## config.mk

```make
export PLATFORM = ihp-sg13g2
export DESIGN_NAME = rf_cmd_sequencer_flat
export DESIGN_NICKNAME = d
export VERILOG_FILES = /design/src/rtl/rf_cmd_sequencer_if.sv /design/src/rtl/rf_cmd_sequencer.sv /design/src/flat_wrapper.sv
export SDC_FILE = /design/constraint.sdc
export NUM_CORES = 1
export LEC_CHECK = 0
export BUFFER_PORTS_ARGS = -buffer_cell sg13g2_buf_2
export CAP_MARGIN = 20
export CELL_PAD_IN_SITES_DETAIL_PLACEMENT = 0
export CELL_PAD_IN_SITES_GLOBAL_PLACEMENT = 1
export CORE_ASPECT_RATIO = 1.75
export CORE_MARGIN = 24
export CORE_UTILIZATION = 47
export CTS_BUF_LIST = sg13g2_buf_8
export DETAILED_ROUTE_END_ITERATION = 6
export PLACE_DENSITY_LB_ADDON = 0.1
export SLEW_MARGIN = 5
export SYNTH_ARGS = -nofsm -noshare
export SYNTH_HDL_FRONTEND = slang
export SYNTH_SLANG_ARGS = --single-unit
```

## constraint.sdc

```tcl
create_clock -name clk -period 3.01 [get_ports clk]
set_input_delay 0.903 -clock clk [delete_from_list [all_inputs] [get_ports clk]]
set_output_delay 0.903 -clock clk [all_outputs]
set_load 0.005 [all_outputs]
```

## src/rtl/rf_cmd_sequencer_if.sv

```systemverilog
// Command, register-file, ALU and response signals of the command sequencer.
// slave is the sequencer side; master is the host / datapath environment side.
interface rf_cmd_sequencer_if #(
  parameter int AW  = 5,
  parameter int DW  = 32,
  parameter int OPW = 4
);
  logic           cmd_valid;
  logic           cmd_ready;
  logic [OPW-1:0] cmd_op;
  logic [AW-1:0]  cmd_rs1;
  logic [AW-1:0]  cmd_rs2;
  logic [AW-1:0]  cmd_rd;
  logic           cmd_we;

  logic [AW-1:0]  r1_addr;
  logic [AW-1:0]  r2_addr;
  logic [DW-1:0]  r1_out;
  logic [DW-1:0]  r2_out;

  logic [OPW-1:0] alu_op;
  logic [DW-1:0]  ALU_A;
  logic [DW-1:0]  ALU_B;
  logic [DW-1:0]  ALU_OUT;

  logic [AW-1:0]  r3_addr;
  logic           r3_we;
  logic [DW-1:0]  r3_in;

  logic           rsp_valid;
  logic [DW-1:0]  rsp_data;
  logic [AW-1:0]  rsp_rd;
  logic           busy;

  modport slave (
    input  cmd_valid, cmd_op, cmd_rs1, cmd_rs2, cmd_rd, cmd_we,
    input  r1_out, r2_out, ALU_OUT,
    output cmd_ready, r1_addr, r2_addr, alu_op, ALU_A, ALU_B,
    output r3_addr, r3_we, r3_in, rsp_valid, rsp_data, rsp_rd, busy
  );

  modport master (
    output cmd_valid, cmd_op, cmd_rs1, cmd_rs2, cmd_rd, cmd_we,
    output r1_out, r2_out, ALU_OUT,
    input  cmd_ready, r1_addr, r2_addr, alu_op, ALU_A, ALU_B,
    input  r3_addr, r3_we, r3_in, rsp_valid, rsp_data, rsp_rd, busy
  );
endinterface

```

## src/rtl/rf_cmd_sequencer.sv

```systemverilog
// Buffers register-to-register commands in a FIFO and runs each through a fixed
// IDLE/READ/EXEC/WRITE schedule (4 cycles per command); cmd_ready = count < DEPTH.
module rf_cmd_sequencer #(
  parameter int DEPTH = 4,
  parameter int AW    = 5,
  parameter int DW    = 32,
  parameter int OPW   = 4
) (
  input  logic               clk,
  input  logic               rst,
  rf_cmd_sequencer_if.slave  bus
);

  localparam int PW = $clog2(DEPTH);
  localparam logic [PW:0] DEPTH_C = DEPTH[PW:0];

  typedef struct packed {
    logic [OPW-1:0] op;
    logic [AW-1:0]  rs1;
    logic [AW-1:0]  rs2;
    logic [AW-1:0]  rd;
    logic           we;
  } cmd_t;

  typedef enum logic [1:0] {IDLE, READ, EXEC, WRITE} state_t;

  cmd_t          fifo_mem [DEPTH];
  logic [PW-1:0] wr_ptr;
  logic [PW-1:0] rd_ptr;
  logic [PW:0]   count;
  cmd_t          cmd_in;
  cmd_t          cur;
  logic          push;
  logic          pop;
  state_t        state;
  state_t        state_nxt;

  // Ready looks only at occupancy, so a full FIFO refuses even on a pop cycle.
  assign bus.cmd_ready = (count < DEPTH_C);
  assign push          = bus.cmd_valid & bus.cmd_ready;
  assign bus.busy      = (state != IDLE) || (count != '0);

  assign cmd_in.op  = bus.cmd_op;
  assign cmd_in.rs1 = bus.cmd_rs1;
  assign cmd_in.rs2 = bus.cmd_rs2;
  assign cmd_in.rd  = bus.cmd_rd;
  assign cmd_in.we  = bus.cmd_we;

  always_comb begin
    state_nxt = state;
    pop       = 1'b0;
    case (state)
      IDLE: begin
        if (count != '0) begin
          pop       = 1'b1;
          state_nxt = READ;
        end
      end
      READ:    state_nxt = EXEC;
      EXEC:    state_nxt = WRITE;
      WRITE:   state_nxt = IDLE;
      default: state_nxt = IDLE;
    endcase
  end

  always_ff @(posedge clk) begin
    if (rst) begin
      state <= IDLE;
    end else begin
      state <= state_nxt;
    end
  end

  always_ff @(posedge clk) begin
    if (!rst && push) begin
      fifo_mem[wr_ptr] <= cmd_in;
    end
  end

  always_ff @(posedge clk) begin
    if (rst) begin
      wr_ptr <= '0;
      rd_ptr <= '0;
      count  <= '0;
    end else begin
      if (push) wr_ptr <= wr_ptr + 1'b1;
      if (pop)  rd_ptr <= rd_ptr + 1'b1;
      case ({push, pop})
        2'b10:   count <= count + 1'b1;
        2'b01:   count <= count - 1'b1;
        default: count <= count;
      endcase
    end
  end

  // Operand/result registers hold between commands; only r3_we and rsp_valid pulse.
  always_ff @(posedge clk) begin
    if (rst) begin
      cur           <= '0;
      bus.r1_addr   <= '0;
      bus.r2_addr   <= '0;
      bus.alu_op    <= '0;
      bus.ALU_A     <= '0;
      bus.ALU_B     <= '0;
      bus.r3_addr   <= '0;
      bus.r3_in     <= '0;
      bus.r3_we     <= 1'b0;
      bus.rsp_valid <= 1'b0;
      bus.rsp_data  <= '0;
      bus.rsp_rd    <= '0;
    end else begin
      bus.r3_we     <= 1'b0;
      bus.rsp_valid <= 1'b0;
      case (state)
        IDLE: begin
          if (pop) begin
            cur         <= fifo_mem[rd_ptr];
            bus.r1_addr <= fifo_mem[rd_ptr].rs1;
            bus.r2_addr <= fifo_mem[rd_ptr].rs2;
          end
        end
        READ: begin
          bus.ALU_A  <= bus.r1_out;
          bus.ALU_B  <= bus.r2_out;
          bus.alu_op <= cur.op;
        end
        EXEC: begin
          bus.r3_addr   <= cur.rd;
          bus.r3_in     <= bus.ALU_OUT;
          bus.r3_we     <= cur.we;
          bus.rsp_valid <= 1'b1;
          bus.rsp_data  <= bus.ALU_OUT;
          bus.rsp_rd    <= cur.rd;
        end
        default: begin
        end
      endcase
    end
  end

endmodule

```

## src/flat_wrapper.sv

```systemverilog
// flat-port wrapper written by rule: the top's interface ports become plain ports
module rf_cmd_sequencer_flat 
#(
  parameter int DEPTH = 4,
  parameter int AW    = 5,
  parameter int DW    = 32,
  parameter int OPW   = 4
)
  (clk, rst, bus_cmd_valid, bus_cmd_op, bus_cmd_rs1, bus_cmd_rs2, bus_cmd_rd, bus_cmd_we, bus_r1_out, bus_r2_out, bus_ALU_OUT, bus_cmd_ready, bus_r1_addr, bus_r2_addr, bus_alu_op, bus_ALU_A, bus_ALU_B, bus_r3_addr, bus_r3_we, bus_r3_in, bus_rsp_valid, bus_rsp_data, bus_rsp_rd, bus_busy);
  rf_cmd_sequencer_if #(.AW(AW), .DW(DW), .OPW(OPW)) bus_i ();
  input  logic clk;
  input  logic rst;
  input wire logic [$bits(bus_i.cmd_valid)-1:0] bus_cmd_valid;
  input wire logic [$bits(bus_i.cmd_op)-1:0] bus_cmd_op;
  input wire logic [$bits(bus_i.cmd_rs1)-1:0] bus_cmd_rs1;
  input wire logic [$bits(bus_i.cmd_rs2)-1:0] bus_cmd_rs2;
  input wire logic [$bits(bus_i.cmd_rd)-1:0] bus_cmd_rd;
  input wire logic [$bits(bus_i.cmd_we)-1:0] bus_cmd_we;
  input wire logic [$bits(bus_i.r1_out)-1:0] bus_r1_out;
  input wire logic [$bits(bus_i.r2_out)-1:0] bus_r2_out;
  input wire logic [$bits(bus_i.ALU_OUT)-1:0] bus_ALU_OUT;
  output wire logic [$bits(bus_i.cmd_ready)-1:0] bus_cmd_ready;
  output wire logic [$bits(bus_i.r1_addr)-1:0] bus_r1_addr;
  output wire logic [$bits(bus_i.r2_addr)-1:0] bus_r2_addr;
  output wire logic [$bits(bus_i.alu_op)-1:0] bus_alu_op;
  output wire logic [$bits(bus_i.ALU_A)-1:0] bus_ALU_A;
  output wire logic [$bits(bus_i.ALU_B)-1:0] bus_ALU_B;
  output wire logic [$bits(bus_i.r3_addr)-1:0] bus_r3_addr;
  output wire logic [$bits(bus_i.r3_we)-1:0] bus_r3_we;
  output wire logic [$bits(bus_i.r3_in)-1:0] bus_r3_in;
  output wire logic [$bits(bus_i.rsp_valid)-1:0] bus_rsp_valid;
  output wire logic [$bits(bus_i.rsp_data)-1:0] bus_rsp_data;
  output wire logic [$bits(bus_i.rsp_rd)-1:0] bus_rsp_rd;
  output wire logic [$bits(bus_i.busy)-1:0] bus_busy;
  assign bus_i.cmd_valid = bus_cmd_valid;
  assign bus_i.cmd_op = bus_cmd_op;
  assign bus_i.cmd_rs1 = bus_cmd_rs1;
  assign bus_i.cmd_rs2 = bus_cmd_rs2;
  assign bus_i.cmd_rd = bus_cmd_rd;
  assign bus_i.cmd_we = bus_cmd_we;
  assign bus_i.r1_out = bus_r1_out;
  assign bus_i.r2_out = bus_r2_out;
  assign bus_i.ALU_OUT = bus_ALU_OUT;
  assign bus_cmd_ready = bus_i.cmd_ready;
  assign bus_r1_addr = bus_i.r1_addr;
  assign bus_r2_addr = bus_i.r2_addr;
  assign bus_alu_op = bus_i.alu_op;
  assign bus_ALU_A = bus_i.ALU_A;
  assign bus_ALU_B = bus_i.ALU_B;
  assign bus_r3_addr = bus_i.r3_addr;
  assign bus_r3_we = bus_i.r3_we;
  assign bus_r3_in = bus_i.r3_in;
  assign bus_rsp_valid = bus_i.rsp_valid;
  assign bus_rsp_data = bus_i.rsp_data;
  assign bus_rsp_rd = bus_i.rsp_rd;
  assign bus_busy = bus_i.busy;
  rf_cmd_sequencer #(.DEPTH(DEPTH), .AW(AW), .DW(DW), .OPW(OPW)) u_core (.clk(clk), .rst(rst), .bus(bus_i));
endmodule
```

Word level (Yosys, flattened, before mapping). Memory sizes are Yosys's and may differ from the RTL's. A register that Yosys moved wholly into a read port is not among the register bits. Cells that the tools add are included.

$add $sub $neg: 4. Multiply operators: 0. Div/mod/pow operators: 0. Magnitude comparators: 1. Eq/ne operators: 6. Shift-type cells: 0. Multiplexer cells: 8. Bitwise logic cells: 2. Reductions and logical operators: 9.

Operator list (number): 2-bit one-hot mux with 4 select lines (1); 2-bit equality test (second input constant) (3); 3-bit one-hot mux with 2 select lines (1); 1-bit two-way mux (5); 2-bit by 1-bit adder with 2-bit output (second input constant) (2); 2-bit by 1-bit equality test with 1-bit output (second input constant) (2); 2-bit nonzero test (2); 3-bit by 1-bit adder with 3-bit output (second input constant) (1); 3-bit < comparator (second input constant) (1); 3-bit nonzero test (1); 3-bit by 1-bit subtractor with 3-bit output (second input constant) (1); 2-bit zero test (1); 2-bit two-way mux (1); 2-bit by 1-bit != test with 1-bit output (second input constant) (1); 2-bit AND reduction (1); 2-bit OR reduction (1); 1-bit AND (1); 1-bit logical AND (1); 1-bit zero test (1); 1-bit logical OR (1); 1-bit NOT (1).

Register bits after elaboration: 116. Bits in latches: 0. RAM bits: 80. Memory bits (read-only): 0. Bits of input ports: 119. Output and inout port bits: 156. Memories: 1.

Memory list: u_core.fifo_mem (words 4, width 20, read ports 1, clocked after Yosys merged registers in 1, wr ports 1, RTL line rf_cmd_sequencer.sv:27) `cmd_t fifo_mem [DEPTH];`.

Depth between registers and ports, before layout. Gate-level depths: netlist of run 1.

Word-level depth: 5. Depth in mapped cells: 7. Mapped depth without buffers: 4.

Worst setup path before layout of run 1. OpenSTA, ideal clock, no wires.

Path kind: input to register. From: in rst. To: mem u_core.fifo_mem[3][0] (netlist name). Setup time: 122 ps. Data arrival time: 1540 ps. Data required time: 2888 ps. Slack: 1349 ps. Cell stages on the path: 5. Path buffers: 2. Cells stage by stage: buf_16 > nand3b_1 > nor2_1 > buf_8 > mux2_1.

Word-level cells in the longest chain between the ends: 4.

Ends and longest elaborated chain: from (decl) (RTL line flat_wrapper.sv:12) `input logic rst;`; 1-bit zero test (RTL line rf_cmd_sequencer.sv:75) `if (!rst && push) begin`; 1-bit logical AND (RTL line rf_cmd_sequencer.sv:75); 1-bit two-way mux (RTL line rf_cmd_sequencer.sv:75); 1-bit two-way mux (not written as such) (RTL line rf_cmd_sequencer.sv:76) `fifo_mem[wr_ptr] <= cmd_in;`; to (decl) (RTL line rf_cmd_sequencer.sv:27).

Every way passes these cells.

Worst setup path in the final report of run 1.
From: reg u_core.count[2]. To: out bus_busy.

Word-level cells in the longest chain between the ends: 2.

Ends and longest elaborated chain: from (decl) (RTL line rf_cmd_sequencer.sv:30) `logic [PW:0] count;`; from (signal assigned) (RTL line rf_cmd_sequencer.sv:89) `2'b10: count <= count + 1'b1;`; from (signal assigned) (RTL line rf_cmd_sequencer.sv:90) `2'b01: count <= count - 1'b1;`; from (signal assigned) (RTL line rf_cmd_sequencer.sv:91) `default: count <= count;`; 3-bit nonzero test (RTL line rf_cmd_sequencer.sv:41) `assign bus.busy = (state != IDLE) || (count != '0);`; 1-bit logical OR (RTL line rf_cmd_sequencer.sv:41); to (decl) (RTL line flat_wrapper.sv:34) `output wire logic [$bits(bus_i.busy)-1:0] bus_busy;`.

Every way passes these cells.

==> results of run 1 <==
## layer usage
metal,vias to the layer above,GRT usage (%),part of all wire [%]
Metal3,14,13.3,48
Metal1,3697,-,-
Metal5,-,0,0
Metal2,2884,18.5,51
Metal4,0,0,0.67
## logic make-up after synthesis
group	share of synthesized area, %
XOR/XNOR	0.503
buffers and inverters	6.18
AO/OA/AOI/OAI	7.37
other	0.0419
multiplexers	12.8
flip-flops	61.1
AND/OR/NAND/NOR	12.0
## power breakdown
part / switching (mW) / total (mW) / internal (mW)
Clock: 0.683 / 1.49 / 0.808
Sequential: 0.233 / 5.00 / 4.77
Combinational: 0.705 / 1.51 / 0.806
Total: 1.62 / 8.01 / 6.38
## cell usage after synthesis (all sizes together)
| cell type | instances | area, µm² |
|---|---|---|
| a21oi | 109 | 994 |
| mux4 | 20 | 762 |
| nand3b | 2 | 25.4 |
| or3 | 2 | 25.4 |
| o21ai | 2 | 18.1 |
| nor2 | 10 | 76.2 |
| nand2 | 212 | 1540 |
| xnor2 | 3 | 43.5 |
| a22oi | 1 | 10.8 |
| nand2b | 5 | 45.4 |
| nor2b | 6 | 58.1 |
| nor4 | 3 | 43.5 |
| nand3 | 1 | 9.07 |
| inv | 1 | 5.44 |
| xor2 | 3 | 43.5 |
| nor3 | 4 | 50.8 |
| and2 | 23 | 210 |
| dfrbpq | 216 | 10600 |
| tiehi | 1 | 7.26 |
| a21o | 20 | 254 |
| buf | 97 | 1070 |
| mux2 | 80 | 1450 |
## worst paths after layout
| kind | end | startpoint | slack [ns] | cells after the start |
|---|---|---|---|---|
| min reg2reg | u_core.bus.r3_we | u_core.cur[0] | 0.27 | 1 |
| min | u_core.bus.r3_we | u_core.cur[0] | 0.27 | 1 |
| max | bus_busy | u_core.count[2] | 1.10 | 3 |
| max reg2reg | u_core.bus.ALU_B[15] | u_core.state[0] | 1.42 | 7 |
## flip-flops by register name, summed over array words and instances, names as in the netlist, 3 cells and up
signal and cells:
u_core.bus.r2_addr 5, u_core.bus.alu_op 4, u_core.bus.ALU_A 32, u_core.fifo_mem 80, u_core.bus.r1_addr 5, u_core.bus.ALU_B 32, u_core.cur 10, u_core.bus.r3_addr 5
u_core.bus.r3_in 32, u_core.count 3
## final cells by class
cell class                 instances  area (µm²)  area share, %
clock buffer                      33         778           3.61
inverter                           1        5.44         0.0252
multi-input combinational        506        5660           26.2
sequential                       216       10600           49.0
tie                              216        1570           7.26
timing repair buffer             343        2990           13.9
## metrics by stage
step	utilization, %	hold slack (ns)
2_1_floorplan	-	0.253
3_3_place_gp	57.5	0.261
3_5_place_dp	57.5	0.262
4_1_cts	59.7	0.272
5_1_grt	59.7	0.292
6_report	59.7	0.268
## worst reg2reg max path: stages (launching register included)
cell      delay (ns)
dfrbpq_1        0.18
buf_1           0.16
nor2b_1         0.39
buf_1           0.22
buf_1           0.17
buf_1           0.19
nand2_1         0.09
a21oi_1         0.08
==> impl_metrics.tcl, run 1 <==
set metrics [dict create \
    ys_seq_area_share_pct 61.1 \
    io_buffer_count 274 \
    firstDrtPassIters 4 \
    start_util_pct 47.9 \
    critPathCaptureType "output pin" \
    globalRouteOverflowTotal 0 \
    setup_violations 0 \
    maxSlewHeadroom_pct 82.1 \
    slowest_stage "dfrbpq_1" \
    cts_root_buffer "buf_8" \
    hold_buffers 0 \
    fin_skew_ns 0.00712 \
    cts_inserted_buffers 32 \
    ant_nets 0 \
    synth_cells 821 \
    post-dp-hpwl_mm 29.0 \
    min_path_type "reg2reg" \
    dp_slack_ns 0.807 \
    dieArea_mm2 0.0583 \
    crit_chain "or3_1 -> or3_1 -> buf_2" \
    drc 0 \
    path_buf_inv 1 \
    mappedNetlistArea_mm2 0.0173 \
    wl_metal2_mm 18.1 \
    min_period_ns 1.91 \
    dieWidth_um 193 \
    diodes 0 \
    finalInstanceArea_mm2 0.0216 \
    crit_path_start_kind "register" \
    cp_common_cell "or3_1" \
    grt_pass1_vias 7263 \
    io_pins 275 \
    drive_above_1_share_pct 24.2 \
    drt-initial-drc-count 235 \
    clock-sinks 216 \
    grt_pass1_wl_mm 51.8 \
    avgViaCountPerCell 5.02 \
    ys_types 32 \
    fmax_ghz 0.523 \
    p_leak_nw 1020 \
    clockBufferDepth 3 \
    slew_viol_final 0 \
    htree_levels 2 \
    final_cell_mix "buf_2, dfrbpq_1, tiehi" \
    worst_slack_ns 1.10 \
    critPathTopFamily "simple AND/OR/NAND/NOR gates" \
    critPathArrivalTime_ns 1.01 \
    powerDensity_mw_per_mm2 371 \
    criticalPathCategory "reg2out" \
    layout.cells.non_filler 1315 \
    cts_tree "done" \
    clk_pin_slew_worst_paths_ns 0.03 \
    status "completed" \
    drv_cap 0 \
    rows 66 \
    fin_nets 1435 \
    worst_pin_slew_ns 0.448 \
    vias 6595 \
    cts.repair.resized 0 \
    core_mm2 0.0362 \
    fin_setup_tns_ns 0 \
    timing.final.crit_share_pct 63.5 \
    wl_per_cell_um 27.0 \
    metal4_length_um 237 \
    grt_max_degree 9 \
    ir_drop_v 0.00797 \
    ys_warn_count 1 \
    power_mw 8.01 \
    antenna_found_initial 0 \
    wl_metal3_mm 17.2 \
    gp_congestion 0.584 \
    avgSynthCellArea_um2 21.1 \
    wirelength_mm 35.5 \
    path_max_fanout 8 \
    syn2layout_area_growth_pct 24.6 \
    die_y_um 302 \
    dp.cells 1282 \
    dpl_cell_area_mm2 0.0208 \
    ys_ff_latch 216 \
    final_common_cell "buf_2" \
    postCtsSetupBuffers 0 \
    grt_setup_unrepaired "no" \
    n_tap_cell 0 \
    grt_use_total_pct 7.82 \
    hold_viol 0 \
    clk_latency_ns 0.26 \
    slowest_delay_ns 0.26 \
    fillers 1923 \
    required_ns 2.11 \
    drv_fanout 0 \
]
(Power assumes the default switching activity.)
==> run 2, diff against run 1 <==
Settings changed: ABC_AREA from default to 1, CORE_UTILIZATION 47 to 39.
Clock period 3.01 ns to 1.53 ns, I/O delays scaled along.
==> run 2 against run 1 <==
  * Synthesized cell count grew 30%
  * Die area rose by 18%
  * Synthesized area increased by 1.9%
  * Clock skew is 0.00087 ns lower
  * Highest routed layer unchanged
==> impl_metrics.tcl, run 2 <==
set metrics [dict create \
    cp_common_cell "inv_1" \
    drive_above_1_share_pct 21.5 \
    timing.rr.end "u_core.bus.r1_addr[4]" \
    yosys.area_share.simple_pct 9.09 \
    worst_pin_slew_ns 0.210 \
    antenna_found_initial 0 \
    fmax_ghz 0.749 \
    synth_compound_area_share_pct 19.6 \
    dp.cells 1575 \
    ys_ff_latch 216 \
    dieWidth_um 209 \
    clockBufferDepth 3 \
    synth.mux.area_fraction_pct 0 \
    slew_viol_final 0 \
    fin_nets 1728 \
    ys_seq_area_share_pct 60.0 \
    io_buffer_count 274 \
    clk_pin_slew_worst_paths_ns 0.03 \
    syn2layout_area_growth_pct 27.4 \
    fillers 2621 \
    drt-initial-drc-count 262 \
    yosys.area.top_type_share_pct 60.0 \
    required_ns 1.07 \
    powerDensity_mw_per_mm2 827 \
    n_tap_cell 0 \
    ys_warn_count 1 \
    yosysTopAreaCell "dfrbpq_1" \
    setup_violations 0 \
    worstHoldPathCells 1 \
    synth_cells 1067 \
    ys_types 20 \
    io_pins 275 \
    avgViaCountPerCell 4.92 \
    mappedNetlistArea_mm2 0.0176 \
    power_mw 18.6 \
    die_y_um 329 \
    crit_path_start_kind "register" \
    cts_root_buffer "buf_8" \
    hold_buffers 0 \
    clk_latency_ns 0.28 \
    criticalPathCategory "reg2out" \
    reg2reg_slack_ns 0.39 \
    postCtsSetupBuffers 0 \
    core_mm2 0.0442 \
    yosysMostFrequentCell "o21ai_1" \
    grt_setup_unrepaired "no" \
    ir_drop_v 0.00831 \
    synth_comb_area_leader "compound AO/OA/AOI/OAI gates" \
    grt_pass1_wl_mm 56.8 \
    path_buf_inv 3 \
    largest_reg_flops 80 \
    synth_xor_area_share_pct 0 \
    rows 73 \
    post-dp-hpwl_mm 32.3 \
    path_max_fanout 4 \
    min_period_ns 1.34 \
    slowest_stage "dfrbpq_1" \
    cts.repair.resized 0 \
    reg2reg_from "u_core.state[0]" \
    final_cell_mix "buf_2, o21ai_1, dfrbpq_1, tiehi, inv_1" \
    htree_levels 2 \
    synth_common_cells "o21ai_1, dfrbpq_1, inv_1" \
    firstDrtPassIters 4 \
    ff2ff_path_depth 7 \
    grt_pass1_vias 8257 \
    yosys_most_used_dff "dfrbpq_1" \
    min_from "u_core.cur[0]" \
    grt_use_total_pct 7.29 \
    gp_congestion 0.594 \
    drv_cap 0 \
    utilization_pct 50.8 \
    min_path_type "reg2reg" \
    status "completed" \
    cts_inserted_buffers 32 \
    grt_max_degree 9 \
    fin_setup_tns_ns 0 \
    critPathArrivalTime_ns 0.88 \
    cts_tree "done" \
    synth_area_leaders "dfrbpq_1, o21ai_1, a21oi_1" \
    top_register "u_core.fifo_mem" \
    ant_nets 0 \
    maxSlewHeadroom_pct 91.6 \
    drc 0 \
    wl_per_cell_um 24.5 \
    start_util_pct 39.9 \
    dieArea_mm2 0.0688 \
    layout.cells.non_filler 1608 \
    timing.final.crit_share_pct 87.3 \
    avgSynthCellArea_um2 16.5 \
    critPathCaptureType "output pin" \
    clock-sinks 216 \
    fin_skew_ns 0.00626 \
    critPathTopFamily "simple AND/OR/NAND/NOR gates" \
    vias 7910 \
    diodes 0 \
    final_common_cell "buf_2" \
    crit_chain "nor2_2 -> inv_1 -> nor2_1 -> inv_1 -> buf_2" \
    drv_fanout 0 \
    globalRouteOverflowTotal 0 \
    hold_path_end "u_core.bus.r3_we" \
    p_leak_nw 1460 \
    hold_viol 0 \
    wirelength_mm 39.4 \
    slowest_delay_ns 0.21 \
]
## run 2: cell count changes after synthesis, moves of 19 or more
cell	delta
a21o_1	-20
a22oi_1	+19
buf_2	+27
mux4_1	-20
o21ai_1	+226
a21oi_1	+22
inv_1	+157
nand2_1	-106
nand2b_1	+37
mux2_1	-80
## run 2: cells by family (layout without fill, tap and decap cells)
group,count (synthesis),count (layout)
AO/OA/AOI/OAI,378,378
buffers and inverters,274,600
flip-flops,216,216
other,1,216
AND/OR/NAND/NOR,198,198
## run 2: how the worst max path moves through the flow
| stage | from | end | slack (ns) | cells after the start |
|---|---|---|---|---|
| floorplan | rst | u_core.fifo_mem[3][0] | 0.45 | 8 |
| global placement | bus_cmd_valid | u_core.fifo_mem[0][15] | 0.18 | 7 |
| detailed placement | rst | u_core.bus.ALU_A[13] | 0.15 | 7 |
| CTS | u_core.state[0] | bus_busy | 0.16 | 5 |
| global route | u_core.count[0] | bus_busy | 0.09 | 5 |
| finish | u_core.state[0] | bus_busy | 0.19 | 5 |
## run 2: layout make-up
type / count / area [µm²] / share of cell area, %
clock buffer: 33 / 778 / 3.46
inverter: 161 / 889 / 3.96
multi-input combinational: 576 / 5070 / 22.6
sequential: 216 / 10600 / 47.1
tie: 216 / 1570 / 6.98
timing repair buffer: 406 / 3590 / 16.0
## run 2: routing by layer
metal / share of wire [%] / vias to the layer above / GRT usage, % / routed length (µm)
Metal5: 0 / - / 0 / 0
Metal4: 0.51 / 0 / 0 / 201
Metal3: 48 / 31 / 12.4 / 19000
Metal2: 51 / 3413 / 17.2 / 20100
Metal1: - / 4466 / - / -
## run 2: power breakdown
group	switching [mW]	internal, mW	total [mW]
clock network	1.39	1.59	2.99
logic	2.57	2.10	4.68
registers	0.699	10.2	10.9
## run 2: through the flow
stage	hold slack, ns	worst slack (ns)	cell area [µm²]
2_1_floorplan	0.261	0.446	19200
3_3_place_gp	0.273	0.179	21700
3_5_place_dp	0.276	0.154	21700
4_1_cts	0.287	0.156	22500
5_1_grt	0.300	0.0876	22500
6_report	0.281	0.195	22500
==> run 3, diff against run 2 <==
Settings changed: ABC_AREA 1 to default, CORE_UTILIZATION 39 to 40.
==> run 3 against run 2 <==
  * Non-clock buffer count is 46 lower
  * Wire length decreased by 7.1%
  * Flip-flop and latch count is the same
  * Critical path depth down 2
  * Combinational power fell by 35%
  * Worst hold slack worse by 0.017 ns
  * First-iteration DRC count is 5.7% lower
  * Highest routed layer unchanged
==> impl_metrics.tcl, run 3 (synthesized netlist as in run 1, its figures left out) <==
set metrics [dict create \
    power_mw 15.9 \
    top_register "u_core.fifo_mem" \
    reg2reg_from "u_core.count[1]" \
    clk_pin_slew_worst_paths_ns 0.04 \
    criticalPathCategory "reg2out" \
    required_ns 1.07 \
    ff2ff_path_depth 5 \
    final_cell_mix "buf_2, dfrbpq_1, tiehi" \
    n_tap_cell 0 \
    diodes 0 \
    grt_pass1_vias 7245 \
    rows 72 \
    powerDensity_mw_per_mm2 725 \
    clock-sinks 216 \
    fillers 2468 \
    reg2reg_slack_ns 0.29 \
    vias 6633 \
    fin_skew_ns 0.00336 \
    path_max_fanout 7 \
    timing.final.crit_share_pct 92.8 \
    slew_viol_final 0 \
    critPathArrivalTime_ns 0.96 \
    utilization_pct 51.2 \
    dp.cells 1299 \
    grt_max_degree 9 \
    wirelength_mm 36.6 \
    critPathCaptureType "output pin" \
    start_util_pct 40.5 \
    ant_nets 0 \
    htree_levels 2 \
    largest_reg_flops 80 \
    p_leak_nw 1410 \
    worstHoldPathCells 1 \
    min_path_type "reg2reg" \
    cts_inserted_buffers 32 \
    hold_viol 0 \
    clk_latency_ns 0.27 \
    globalRouteOverflowTotal 0 \
    grt_setup_unrepaired "no" \
    drt-initial-drc-count 247 \
    timing.rr.end "u_core.cur[0]" \
    core_mm2 0.0427 \
    worst_pin_slew_ns 0.311 \
    fin_setup_tns_ns 0 \
    gp_congestion 0.604 \
    hold_path_end "u_core.bus.r3_we" \
    min_from "u_core.cur[0]" \
    final_common_cell "buf_2" \
    post-dp-hpwl_mm 29.8 \
    die_y_um 323 \
    postCtsSetupBuffers 0 \
    layout.cells.non_filler 1332 \
    cts.repair.resized 0 \
    firstDrtPassIters 4 \
    fmax_ghz 0.704 \
    fin_nets 1452 \
    status "completed" \
    io_pins 275 \
    drv_fanout 0 \
    drive_above_1_share_pct 25.5 \
    cts_root_buffer "buf_8" \
    setup_violations 0 \
    hold_buffers 0 \
    wl_per_cell_um 27.4 \
    crit_path_start_kind "register" \
    drc 0 \
    dieWidth_um 205 \
    finalInstanceArea_mm2 0.0219 \
    maxSlewHeadroom_pct 87.6 \
    syn2layout_area_growth_pct 26.3 \
    clockBufferDepth 3 \
    dieArea_mm2 0.0664 \
    io_buffer_count 274 \
    ir_drop_v 0.0178 \
    antenna_found_initial 0 \
    min_period_ns 1.42 \
    cts_tree "done" \
    grt_use_total_pct 7.19 \
    avgViaCountPerCell 4.98 \
    grt_pass1_wl_mm 53.7 \
    dpl_cell_area_mm2 0.0211 \
    drv_cap 0 \
]
-- run 3: cell types whose count changed in the layout (fill, tap and decap cells not counted), sizes merged, moves of 21 or more --
cell / change
nand2: +102
a21oi: -21
mux2: +80
o21ai: -226
inv: -160
buf: -46
nand2b: -37
-- run 3: per-stage QoR --
| stage | hold slack, ns | worst slack [ns] |
|---|---|---|
| floorplan | 0.253 | 0.313 |
| global placement | 0.261 | 0.147 |
| detailed placement | 0.260 | 0.111 |
| CTS | 0.271 | 0.0619 |
| global route | 0.283 | 0.0267 |
| finish | 0.264 | 0.110 |
-- run 3: layer usage --
layer | wire (µm) | vias to the layer above | GRT usage, %
Metal5 | 0 | - | 0
Metal4 | 84 | 0 | 0
Metal3 | 17600 | 22 | 12.3
Metal2 | 18800 | 2889 | 17.0
Metal1 | - | 3722 | -
-- run 3: cell type report --
type / instances / area [µm²] / area share (%)
Sequential cell: 216 / 10600 / 48.4
Multi-Input combinational cell: 506 / 5660 / 25.9
Timing Repair Buffer: 360 / 3280 / 15.0
Tie cell: 216 / 1570 / 7.17
Clock buffer: 33 / 778 / 3.56
Inverter: 1 / 5.44 / 0.0249
-- run 3: power by group --
part	internal [mW]	total, mW	switching, mW
clock	1.59	2.97	1.38
combinational	1.64	3.06	1.42
sequential	9.38	9.83	0.448
total	12.6	15.9	3.25
-- run 3: worst max-delay path, stage by stage, from the launching register on --
cell and delay, ns:
dfrbpq_1 0.22, or3_1 0.21, or3_1 0.15, buf_2 0.10
-- run 3: worst max path at each step --
stage,cells past startpoint,from,to
floorplan,5,rst,u_core.fifo_mem[3][0]
global placement,5,rst,u_core.bus.r3_in[19]
detailed placement,5,rst,u_core.bus.r3_in[19]
CTS,3,u_core.count[1],bus_busy
global route,3,u_core.count[1],bus_busy
finish,3,u_core.count[1],bus_busy
